**config.mk**
```make
export PLATFORM = ihp-sg13g2
export DESIGN_NAME = panel_input
export DESIGN_NICKNAME = d
export VERILOG_FILES = /design/src/rtl/panel_input.sv
export SDC_FILE = /design/constraint.sdc
export NUM_CORES = 1
export LEC_CHECK = 0
export ABC_AREA = 1
export BUFFER_PORTS_ARGS = -buffer_cell sg13g2_buf_4
export CAP_MARGIN = 10
export CORE_MARGIN = 22
export CORE_UTILIZATION = 30
export CTS_CLUSTER_DIAMETER = 200
export CTS_CLUSTER_SIZE = 8
export DETAILED_ROUTE_END_ITERATION = 12
export MAX_ROUTING_LAYER = Metal4
export PLACE_DENSITY = 0.5
export SETUP_SLACK_MARGIN = 0.15
export SYNTH_ARGS = -nofsm -noshare
export SYNTH_HDL_FRONTEND = slang
export SYNTH_SLANG_ARGS = --single-unit
```
**constraint.sdc**
```tcl
create_clock -name clk -period 4.7 [get_ports clk]
set_input_delay 0.47 -clock clk [delete_from_list [all_inputs] [get_ports clk]]
set_output_delay 0.47 -clock clk [all_outputs]
set_load 0.05 [all_outputs]
```
**src/rtl/panel_input.sv**
```systemverilog
// panel_input: synchronises, debounces and edge-detects board buttons,
// then derives the single-step clock and the display-select counter.
module panel_input #(
   parameter int          NBTN       = 6,
   parameter int          DEB_CYCLES = 1000000,
   parameter int          CNT_W      = 20,
   parameter int          STEP_IDX   = 1,
   parameter int          SEL_IDX    = 5,
   parameter logic [2:0]  SEL_MAX    = 3'd7
) (
   input  logic            clk,
   input  logic            rst,
   input  logic [NBTN-1:0] swb_raw,
   input  logic [31:0]     sw_raw,
   output logic [31:0]     sw_sync,
   output logic [NBTN-1:0] btn_level,
   output logic [NBTN-1:0] btn_pulse,
   output logic            step_clk,
   output logic [15:0]     step_cnt,
   output logic [2:0]      sel
);

   localparam logic [CNT_W-1:0] CNT_TOP = CNT_W'(DEB_CYCLES - 1);

   logic [31:0]     sw_s1;
   logic [NBTN-1:0] b_s1;
   logic [NBTN-1:0] b_s2;

   always_ff @(posedge clk or negedge rst) begin
      if (!rst) begin
         sw_s1   <= '0;
         sw_sync <= '0;
         b_s1    <= '0;
         b_s2    <= '0;
      end else begin
         sw_s1   <= sw_raw;
         sw_sync <= sw_s1;
         b_s1    <= swb_raw;
         b_s2    <= b_s1;
      end
   end

   for (genvar i = 0; i < NBTN; i++) begin : g_deb
      logic [CNT_W-1:0] cnt;
      logic             lvl_q;
      logic             pul_q;

      // pulse is set on the same edge the level rises, so both read 1 together
      always_ff @(posedge clk or negedge rst) begin
         if (!rst) begin
            cnt   <= '0;
            lvl_q <= 1'b0;
            pul_q <= 1'b0;
         end else begin
            pul_q <= 1'b0;
            if (b_s2[i] == lvl_q) begin
               cnt <= '0;
            end else if (cnt == CNT_TOP) begin
               lvl_q <= b_s2[i];
               pul_q <= b_s2[i];
               cnt   <= '0;
            end else begin
               cnt <= cnt + CNT_W'(1);
            end
         end
      end

      assign btn_level[i] = lvl_q;
      assign btn_pulse[i] = pul_q;
   end

   always_ff @(posedge clk or negedge rst) begin
      if (!rst) begin
         step_clk <= 1'b0;
         step_cnt <= '0;
         sel      <= '0;
      end else begin
         if (btn_pulse[STEP_IDX]) begin
            step_clk <= ~step_clk;
            step_cnt <= step_cnt + 16'd1;
         end
         if (btn_pulse[SEL_IDX]) begin
            sel <= (sel >= SEL_MAX) ? 3'd0 : sel + 3'd1;
         end
      end
   end

endmodule

```
# == Word level (Yosys, flattened, before mapping) ==
# Cells that the tools add are included.
# classes
add_sub_neg,8
n_mul,0
div_mod_pow,0
order_cmp,1
n_eq_ne,12
shift,0
mux,25
n_bitwise,7
n_reduce_logical,6
# ops
cell,n
$mux W20,12
$add A20 B1 Y20 const B,6
$eq A20 B20 Y1 const B,6
$add A16 B1 Y16 const B,1
$mux W1,12
$reduce_and A2 Y1,6
$not A1 Y1,7
$eq A1 B1 Y1,6
$add A3 B1 Y3 const B,1
$ge A3 B3 Y1 const B,1
$mux W3,1
# totals
ff_bits,228
latch_bits,0
ram_bits,0
rom_bits,0
input_bits,40
output_inout_bits,64
elab_cells,84
n_memories,0

# == Logic depth before layout (Yosys ltp) ==
# Gate-level depths: netlist of run 1.
# logic_depth
depth_word,3
mapped_depth,14
ltp_nobuf,14

# == Worst setup path after synthesis of run 1 ==
# No wires, ideal clock.
# synth_timing
path_type,register -> register
start,register step_cnt[0]
end,register step_cnt[15]
setup_time_ps,129
arrival_time_ps,1714
required_time_ps,4571
setup_slack_ps,2857
path_stages_with_launch,15
n_path_buf,0
period_less_slack_ps,1843
cell_sequence,dfrbpq_1 > nand3_1 > nor2b_2 > nand2_1 > nor2_1 > nand2_1 > nor2b_2 > nand3_1 > nor2b_2 > nand2_1 > nor2b_1 > nand2_1 > inv_1 > nand3_1 > xnor2_1
# synth_between
elab_chain_len,1
# synth_rtl
element,line_no,text
from (decl),19,"output logic [15:0] step_cnt,"
from (signal assigned),80,step_cnt <= step_cnt + 16'd1;
$add A16 B1 Y16,80,
# No other way between the ends.
# A chain may end at the register's enable or synchronous reset.

==> results of run 1 <==
==> stage by stage <==
stage               hold WS, ns  util, %  worst slack (ns)
global route              0.188     36.5              2.56
finish                    0.191     36.5              2.81
detailed placement        0.184     33.4              2.71
global placement          0.184     33.4              2.73
CTS                       0.189     36.5              2.77
floorplan                 0.184        -              2.86
==> per-layer routing <==
metal / routed length [µm] / track usage [%]
Metal2: 13200 / 10.2
Metal3: 11600 / 7.62
Metal4: 68 / 0
Metal5: 0 / -
==> where the power goes <==
| part | internal [mW] | switching (mW) | total (mW) |
|---|---|---|---|
| logic | 0.0394 | 0.0708 | 0.110 |
| registers | 2.65 | 0.0102 | 2.66 |
| clock network | 1.13 | 0.565 | 1.70 |
| total | 3.82 | 0.646 | 4.47 |
==> worst max-delay path, stage by stage, from the launching register on <==
cell and delay [ns]:
dfrbpq_1 0.23, nand3_1 0.18, nor2b_2 0.10, nand2_1 0.09
nor2_1 0.11, nand2_1 0.11, nor2b_2 0.09, nand3_1 0.16
nor2b_2 0.09, nand2_1 0.10, nor2b_1 0.11, nand2_1 0.10
inv_1 0.06, nand3_1 0.11, xnor2_1 0.12
==> cell type report <==
type                    instances  area share (%)
inverters                     110            3.08
clock inverters                 1          0.0559
flip-flops and latches        228            57.4
repair buffers                146            9.28
multi-input cells             465            21.7
clock buffers                  41            8.55
==> sequential cells by signal (all words and copies together), names as in the netlist, 6 cells and up <==
register	cells
g_deb.cnt	120
sw_s1	32
sw_sync	32
step_cnt	16
b_s1	6
b_s2	6
g_deb.lvl_q	6
g_deb.pul_q	6
==> cell families (layout without fill, tap and decap cells) <==
| group | Yosys count | after routing | synth area share (%) |
|---|---|---|---|
| DFF | 228 | 228 | 69.3 |
| buffers and inverters | 128 | 298 | 4.53 |
| and+or+nand+nor | 427 | 427 | 23.3 |
| AOI/OAI and AO/OA | 16 | 16 | 0.901 |
| xor gates and xnor gates | 22 | 22 | 1.98 |
==> placed cells by master, fill, tap and decap left out <==
cell	count
buf_8	9
nor3_2	23
nand2_1	64
buf_1	43
inv_4	1
nand2_2	6
and4_1	5
and2_1	10
dfrbpq_1	228
nand4_1	14
inv_1	110
a21oi_1	5
buf_16	32
xor2_1	14
nor3_1	101
buf_4	103
xnor2_1	8
nor2_1	152
and3_1	1
nor4_1	11
nor2_2	3
nor2b_1	5
nand2b_1	5
nor2b_2	3
o21ai_1	11
nand3_1	24
==> how the worst min path moves through the flow <==
| stage | from | to | slack [ns] | cells past startpoint |
|---|---|---|---|---|
| 6_report | sw_s1[21] | sw_sync[21] | 0.19 | 0 |
| 4_1_cts | sw_s1[31] | sw_sync[31] | 0.19 | 0 |
| 3_5_place_dp | sw_s1[21] | sw_sync[21] | 0.18 | 0 |
| 2_1_floorplan | b_s1[0] | b_s2[0] | 0.18 | 0 |
| 3_3_place_gp | sw_s1[9] | sw_sync[9] | 0.18 | 0 |
| 5_1_grt | sw_s1[1] | sw_sync[1] | 0.19 | 0 |
==> flow_metrics.env, run 1 <==
export IMPL_yosys_cell_count_top_type="dfrbpq_1"
export IMPL_placed_cell_area_mm2=0.0178
export IMPL_route_vias_total=5659
export IMPL_dp_hpwl_um=18800
export IMPL_synth_top_cell_by_area="dfrbpq_1"
export IMPL_drive_above_1_share_pct=18.2
export IMPL_fin_total_pwr_mw=4.47
export IMPL_r2r_start="g_deb[1].pul_q"
export IMPL_worstRegToRegCells=14
export IMPL_fin_nets=1029
export IMPL_ff_latch_area_mm2=0.0112
export IMPL_syn_inst=821
export IMPL_finalSetupTns_ns=0
export IMPL_p_per_area_mw_per_mm2=229
export IMPL_start_util_pct=30.2
export IMPL_gp_congestion=0.656
export IMPL_n_antenna_cell=0
export IMPL_synth_ff_latch_count=228
export IMPL_r2r_slack_ns=2.81
export IMPL_post_cts_resized=0
export IMPL_worstPathMaxFanout=5
export IMPL_drt_iter0_drc=125
export IMPL_hold_viol=0
export IMPL_routedWlPerCell_um=25.1
export IMPL_core_region_area_mm2=0.0533
export IMPL_leakagePower_nw=2240
export IMPL_worstPathArrival_ns=2.06
export IMPL_timing_rr_end="step_cnt[15]"
export IMPL_worst_slew_pin_slew_ns=0.230
export IMPL_drtPass1Iterations=4
export IMPL_n_fill_cell=3297
export IMPL_postCtsHoldBufs=0
export IMPL_drv_slew=0
export IMPL_outcome="complete, no violations"
export IMPL_yosysTopAreaCellShare_pct=69.3
export IMPL_slew_headroom_pct=90.8
export IMPL_gr_usage_all_layers_pct=6.09
export IMPL_multi_input_area_mm2=0.00422
export IMPL_stdcell_count=991
export IMPL_vias_per_cell=5.71
export IMPL_dp_cells=949
export IMPL_synth_seq_area_share_pct=69.3
export IMPL_clk_pin_slew_worst_paths_ns=0.02
export IMPL_syn_cell_area_mm2=0.0161
export IMPL_io_pin_count=104
export IMPL_final_period_utilization_pct=40.2
export IMPL_worstSetupPathType="reg -> reg"
export IMPL_fmax_ghz=0.529
export IMPL_grt_max_degree=9
export IMPL_hp_class="reg -> reg"
export IMPL_clockBufferDepth=3
export IMPL_cts_root_buf="buf_8"
export IMPL_drv_fanout=0
export IMPL_clkSinkCount=228
export IMPL_cp_end_kind="flip-flop"
export IMPL_cts_max_level=3
export IMPL_die_y_um=276
export IMPL_fin_area_mm2=0.0195
export IMPL_worstPathRequired_ns=4.86
export IMPL_synth_flop_cell="dfrbpq_1"
export IMPL_setup_violations=0
export IMPL_drc=0
export IMPL_area_growth_syn_to_layout_pct=20.8
export IMPL_avgSynthCellArea_um2=19.6
export IMPL_endpoint="step_cnt[15]"
export IMPL_skew_ns=0.00588
export IMPL_port_buffers=103
export IMPL_rows=61
export IMPL_cts_setup_buffers=0
export IMPL_fp_dieW_um=276
export IMPL_layout_min_cycle_time_ns=1.89
export IMPL_synthTopCellsByCount="dfrbpq_1, nor2_1, inv_1"
export IMPL_yosys_warnings=1
export IMPL_routed_wl_um=24900
export IMPL_grt_pass1_vias=6199
export IMPL_die_area_mm2=0.0760
export IMPL_rsz0062_at_grt="false"
export IMPL_overflow=0
export IMPL_taps=0
export IMPL_synth_nets=861
export IMPL_crit_start="g_deb[1].pul_q"
export IMPL_ir_drop_v=0.00261
export IMPL_netlist_top_cells_area="dfrbpq_1, nor2_1, nor3_1"
export IMPL_antenna_found_initial=0
export IMPL_ys_types=22
export IMPL_drtAntennaViolNets=0
export IMPL_maxCapViolations=0
export IMPL_clock_latency_ns=0.29
export IMPL_grt_pass1_wl_um=39900
export IMPL_crit_path_start_kind="flip-flop"
export IMPL_cts_tree="done"
export IMPL_numCtsBuffers=38
No activity file was read; power rests on OpenSTA's default activity.
==> inputs of run 2 (changes only) <==
Clock period 4.7 ns to 1.95 ns, I/O delays scaled along.
==> flow_metrics.env, run 2 (synthesis results as in run 1) <==
export IMPL_outcome="complete, no violations"
export IMPL_combPwrFrac_pct=3.0
export IMPL_mostFrequentLayoutCells="dfrbpq_1, nor2_1, buf_1"
export IMPL_dp_cells=957
export IMPL_drive_above_1_share_pct=19.2
export IMPL_timing_rr_end="g_deb[3].cnt[19]"
export IMPL_leakagePower_nw=2170
export IMPL_layout_commonest_cell="dfrbpq_1"
export IMPL_clkSinkCount=228
export IMPL_worstPathRequired_ns=2.12
export IMPL_worstPathMaxFanout=4
export IMPL_grt_pass1_wl_um=40400
export IMPL_drv_fanout=0
export IMPL_hold_path_cell_count=0
export IMPL_n_fill_cell=3213
export IMPL_drv_slew=0
export IMPL_routed_wl_um=26300
export IMPL_stdcell_count=1129
export IMPL_r2r_start="g_deb[3].cnt[0]"
export IMPL_top_register="g_deb.cnt"
export IMPL_power_frac_seq_pct=59.1
export IMPL_numCtsBuffers=38
export IMPL_clockBufferDepth=3
export IMPL_crit_path_start_kind="flip-flop"
export IMPL_ir_drop_v=0.00527
export IMPL_route_vias_total=6238
export IMPL_max_stage_delay_ns=0.21
export IMPL_port_buffers=103
export IMPL_r2r_slack_ns=0.15
export IMPL_cp_end_kind="flip-flop"
export IMPL_cpMaxStageDelayCell="nand4_1"
export IMPL_worstRegToRegCells=12
export IMPL_n_antenna_cell=0
export IMPL_rsz0062_at_grt="true"
export IMPL_final_period_utilization_pct=92.2
export IMPL_sw_frac_of_total_pct=14.7
export IMPL_critPathTopFamily="simple AND/OR/NAND/NOR gates"
export IMPL_skew_ns=0.00913
export IMPL_reg_top3="g_deb.cnt: 120 flops, sw_s1: 32 flops, sw_sync: 32 flops"
export IMPL_drt_iter0_drc=197
export IMPL_cts_max_level=3
export IMPL_cts_root_buf="buf_8"
export IMPL_cp_num_buf_inv=1
export IMPL_routedWlPerCell_um=23.3
export IMPL_slew_headroom_pct=90.6
export IMPL_core_region_area_mm2=0.0533
export IMPL_crit_top_cell="nor3_2"
export IMPL_worstSetupPathType="reg -> reg"
export IMPL_internal_power_mw=9.25
export IMPL_fmax_ghz=0.556
export IMPL_whs_endpoint="sw_sync[24]"
export IMPL_io_pin_count=104
export IMPL_drtPass1Iterations=4
export IMPL_drtAntennaViolNets=0
export IMPL_p_per_area_mw_per_mm2=519
export IMPL_hp_class="reg -> reg"
export IMPL_hold_viol=0
export IMPL_worstHoldStart="sw_s1[24]"
export IMPL_fp_dieW_um=276
export IMPL_clock_latency_ns=0.29
export IMPL_taps=0
export IMPL_antenna_found_initial=0
export IMPL_overflow=0
export IMPL_gp_congestion=0.647
export IMPL_grt_max_degree=9
export IMPL_area_growth_syn_to_layout_pct=29.9
export IMPL_finalSetupTns_ns=0
export IMPL_finish_utilization_pct=39.2
export IMPL_crit_chain="nand2_2 -> nor3_2 -> nand4_1 -> nor3_2 -> nand3_1 -> nor3_2 -> nand3_1 -> buf_4 -> nor3_2 -> and2_2 -> nor2_2 -> nor2_2"
export IMPL_maxCapViolations=0
export IMPL_largest_reg_flops=120
export IMPL_worstPathArrival_ns=1.97
export IMPL_drc=0
export IMPL_layout_min_cycle_time_ns=1.80
export IMPL_start_util_pct=30.2
export IMPL_rows=61
export IMPL_grt_pass1_vias=6410
export IMPL_die_y_um=276
export IMPL_worst_slew_pin_slew_ns=0.235
export IMPL_die_area_mm2=0.0760
export IMPL_dp_hpwl_um=18600
export IMPL_gr_usage_all_layers_pct=6.14
export IMPL_fin_nets=1167
export IMPL_clk_pin_slew_worst_paths_ns=0.03
export IMPL_clockPowerShare_pct=37.9
export IMPL_vias_per_cell=5.53
export IMPL_cts_tree="done"
export IMPL_p_sw_mw=1.60
export IMPL_setup_violations=0
[run 2: cell types whose count changed in the layout (fill, tap and decap cells not counted), sizes merged]
| cell | previous run | this run |
|---|---|---|
| buf | 187 | 287 |
| dlygate4sd3 | 0 | 38 |
[run 2: how the worst max path moves through the flow]
stage / from / to / slack (ns) / cells past startpoint
after CTS: g_deb[3].cnt[0] / g_deb[3].cnt[19] / 0.16 / 11
after global placement: step_cnt[0] / step_cnt[15] / 0.20 / 14
after floorplan: step_cnt[0] / step_cnt[15] / 0.22 / 14
after detailed placement: step_cnt[0] / step_cnt[15] / 0.14 / 14
after global routing: g_deb[3].cnt[0] / g_deb[3].cnt[19] / 0.04 / 12
final: g_deb[3].cnt[0] / g_deb[3].cnt[19] / 0.15 / 12
[run 2: power by group through the flow]
stage	clock network [mW]	registers, mW	logic, mW
6_report	4.12	6.41	0.325
5_1_grt	4.37	6.42	0.356
4_1_cts	4.21	6.41	0.330
3_5_place_dp	0	6.46	0.280
3_3_place_gp	0	6.46	0.279
2_1_floorplan	0	6.51	0.0431
[run 2: stage by stage]
stage	hold slack, ns	worst slack [ns]	area (µm²)	total power, mW
finish	0.189	0.152	20900	10.9
global route	0.192	0.0379	20900	11.1
CTS	0.188	0.158	20200	11.0
detailed placement	0.184	0.142	17900	6.74
global placement	0.184	0.195	17900	6.74
floorplan	0.184	0.215	16100	6.55
[run 2: area by class of cell]
| class | instances | area (µm²) | area share (%) |
|---|---|---|---|
| clock buffer | 41 | 1660 | 7.95 |
| clock inverter | 1 | 10.9 | 0.0520 |
| inverter | 110 | 599 | 2.86 |
| multi-input combinational | 465 | 4280 | 20.5 |
| timing repair buffer | 284 | 3180 | 15.2 |
| sequential | 228 | 11200 | 53.5 |
[run 2: worst reg2reg max path: stages (launching register included)]
cell and delay (ns):
dfrbpq_2 0.18, nand2_2 0.06, nor3_2 0.14, nand4_1 0.21, nor3_2 0.17, nand3_1 0.17, nor3_2 0.17, nand3_1 0.12
buf_4 0.10, nor3_2 0.13, and2_2 0.15, nor2_2 0.04, nor2_2 0.04
[run 2: layer usage]
layer   vias to the layer above  GRT usage, %  wire (µm)
Metal1                     3449             -          -
Metal2                     2742          10.6      14300
Metal3                       47          7.50      11800
Metal4                        0             0        212
Metal5                        -             -          0
[run 2: what timing repair did]
action,in CTS,in global routing
pin swaps,0,61
endpoints found under the setup margin,2,30
hold buffers,38,0
endpoints found under the hold margin,38,0
gates resized for setup,0,25
setup buffers,1,91
==> inputs of run 3 (changes only) <==
Settings changed: BUFFER_PORTS_ARGS -buffer_cell sg13g2_buf_4 to -buffer_cell sg13g2_buf_1.
==> flow_metrics.env, run 3 (synthesis results as in run 1) <==
export IMPL_drt_iter0_drc=170
export IMPL_drive_above_1_share_pct=12.1
export IMPL_fp_dieW_um=276
export IMPL_placed_cell_area_mm2=0.0173
export IMPL_dr_max_layer_used="Metal4"
export IMPL_whs_endpoint="sw_s1[23]"
export IMPL_outcome="complete, no violations"
export IMPL_skew_ns=0.00841
export IMPL_fin_total_pwr_mw=10.8
export IMPL_ir_drop_v=0.00479
export IMPL_timing_rr_end="g_deb[2].cnt[19]"
export IMPL_worstPathArrival_ns=2.02
export IMPL_grt_pass1_vias=6358
export IMPL_fin_nets=1154
export IMPL_n_fill_cell=3292
export IMPL_core_region_area_mm2=0.0533
export IMPL_worstRegToRegCells=11
export IMPL_fin_ws_ns=0.104
export IMPL_area_growth_syn_to_layout_pct=25.4
export IMPL_cts_root_buf="buf_8"
export IMPL_fin_hold_ws_ns=0.0393
export IMPL_gp_congestion=0.650
export IMPL_rows=61
export IMPL_hold_viol=0
export IMPL_drc=0
export IMPL_cp_end_kind="flip-flop"
export IMPL_gr_usage_all_layers_pct=6.17
export IMPL_r2r_start="g_deb[2].cnt[0]"
export IMPL_die_area_mm2=0.0760
export IMPL_route_layer_metal2_wl_um=14300
export IMPL_port_buffers=103
export IMPL_grt_pass1_wl_um=40600
export IMPL_reg_top3="g_deb.cnt: 120 flops, sw_s1: 32 flops, sw_sync: 32 flops"
export IMPL_worstHoldStart="sw_raw[23]"
export IMPL_routed_wl_um=26100
export IMPL_route_vias_total=6043
export IMPL_clkSinkCount=228
export IMPL_dp_cells=962
export IMPL_worst_slew_pin_slew_ns=0.269
export IMPL_stdcell_count=1116
export IMPL_top_register="g_deb.cnt"
export IMPL_layout_commonest_cell="dfrbpq_1"
export IMPL_hold_path_cell_count=1
export IMPL_r2r_slack_ns=0.10
export IMPL_finalSetupTns_ns=0
export IMPL_clock_latency_ns=0.29
export IMPL_setup_violations=0
export IMPL_routedWlPerCell_um=23.4
export IMPL_worstPathRequired_ns=2.12
export IMPL_cts_tree="done"
export IMPL_maxCapViolations=0
export IMPL_die_y_um=276
export IMPL_routed_wl_metal3_um=11800
export IMPL_n_antenna_cell=0
export IMPL_clockBufferDepth=3
export IMPL_drtAntennaViolNets=0
export IMPL_clk_pin_slew_worst_paths_ns=0.02
export IMPL_ff_latch_area_mm2=0.0112
export IMPL_antenna_found_initial=0
export IMPL_worstPathMaxFanout=4
export IMPL_fmax_ghz=0.542
export IMPL_dp_hpwl_um=18600
export IMPL_drv_fanout=0
export IMPL_largest_reg_flops=120
export IMPL_post_place_ws_ns=0.158
export IMPL_rsz0062_at_grt="true"
export IMPL_finish_utilization_pct=37.9
export IMPL_p_per_area_mw_per_mm2=535
export IMPL_layout_min_cycle_time_ns=1.85
export IMPL_overflow=0
export IMPL_start_util_pct=30.2
export IMPL_slew_headroom_pct=89.3
export IMPL_cts_max_level=3
export IMPL_fin_area_mm2=0.0202
export IMPL_wl_metal4_um=29
export IMPL_taps=0
export IMPL_multi_input_area_mm2=0.00430
export IMPL_grt_max_degree=9
export IMPL_io_pin_count=104
export IMPL_numCtsBuffers=38
export IMPL_hp_class="in -> reg"
export IMPL_drv_slew=0
export IMPL_vias_per_cell=5.41
export IMPL_crit_path_start_kind="flip-flop"
export IMPL_final_period_utilization_pct=94.7
export IMPL_drtPass1Iterations=4
export IMPL_mostFrequentLayoutCells="dfrbpq_1, buf_1, nor2_1"
export IMPL_worstSetupPathType="reg -> reg"
export IMPL_leakagePower_nw=2190
run 3: cell count changes in the layout (fill, tap and decap cells not counted), sizes merged:
| cell | before | now |
|---|---|---|
| buf | 287 | 275 |
| dlygate4sd3 | 38 | 37 |
run 3: power by group:
part           total [mW]  internal (mW)  switching [mW]
Clock                4.11           2.72            1.39
Sequential           6.41           6.39          0.0219
Combinational       0.292          0.108           0.184
run 3: what timing repair did:
item / CTS / global route
endpoints found under the setup margin: 1 / 28
endpoints found under the hold margin: 36 / 1
setup buffers: 1 / 74
gates resized for setup: 0 / 31
pin swaps: 1 / 65
hold buffers: 36 / 1
run 3: worst max-delay path, cell delays in order, from the launching register on:
cell      delay, ns
dfrbpq_2       0.19
nand2_2        0.07
nor3_2         0.15
nand4_1        0.21
nor3_2         0.18
nand3_1        0.18
nor3_2         0.17
nand3_1        0.19
nor3_2         0.17
and2_1         0.14
nor2_2         0.03
nor2_1         0.05
run 3: area by class of cell:
class                           instances  share of cell area [%]
Timing Repair Buffer                  271                    12.1
Multi-Input combinational cell        465                    21.3
Clock inverter                          1                  0.0539
Clock buffer                           41                    8.23
Sequential cell                       228                    55.4
Inverter                              110                    2.97
run 3: per-layer routing:
| layer | vias up | global-route usage [%] |
|---|---|---|
| Metal1 | 3419 | - |
| Metal2 | 2611 | 10.5 |
| Metal3 | 13 | 7.63 |
| Metal4 | 0 | 0 |
| Metal5 | - | - |
run 3: worst max-delay path by stage:
| stage | cells past startpoint | start | end | slack, ns |
|---|---|---|---|---|
| after floorplan | 14 | step_cnt[0] | step_cnt[15] | 0.22 |
| after global placement | 14 | step_cnt[0] | step_cnt[15] | 0.19 |
| after detailed placement | 14 | step_cnt[0] | step_cnt[15] | 0.16 |
| after CTS | 14 | step_cnt[0] | step_cnt[15] | 0.16 |
| after global routing | 11 | g_deb[2].cnt[0] | g_deb[2].cnt[19] | -0.03 |
| final | 11 | g_deb[2].cnt[0] | g_deb[2].cnt[19] | 0.10 |
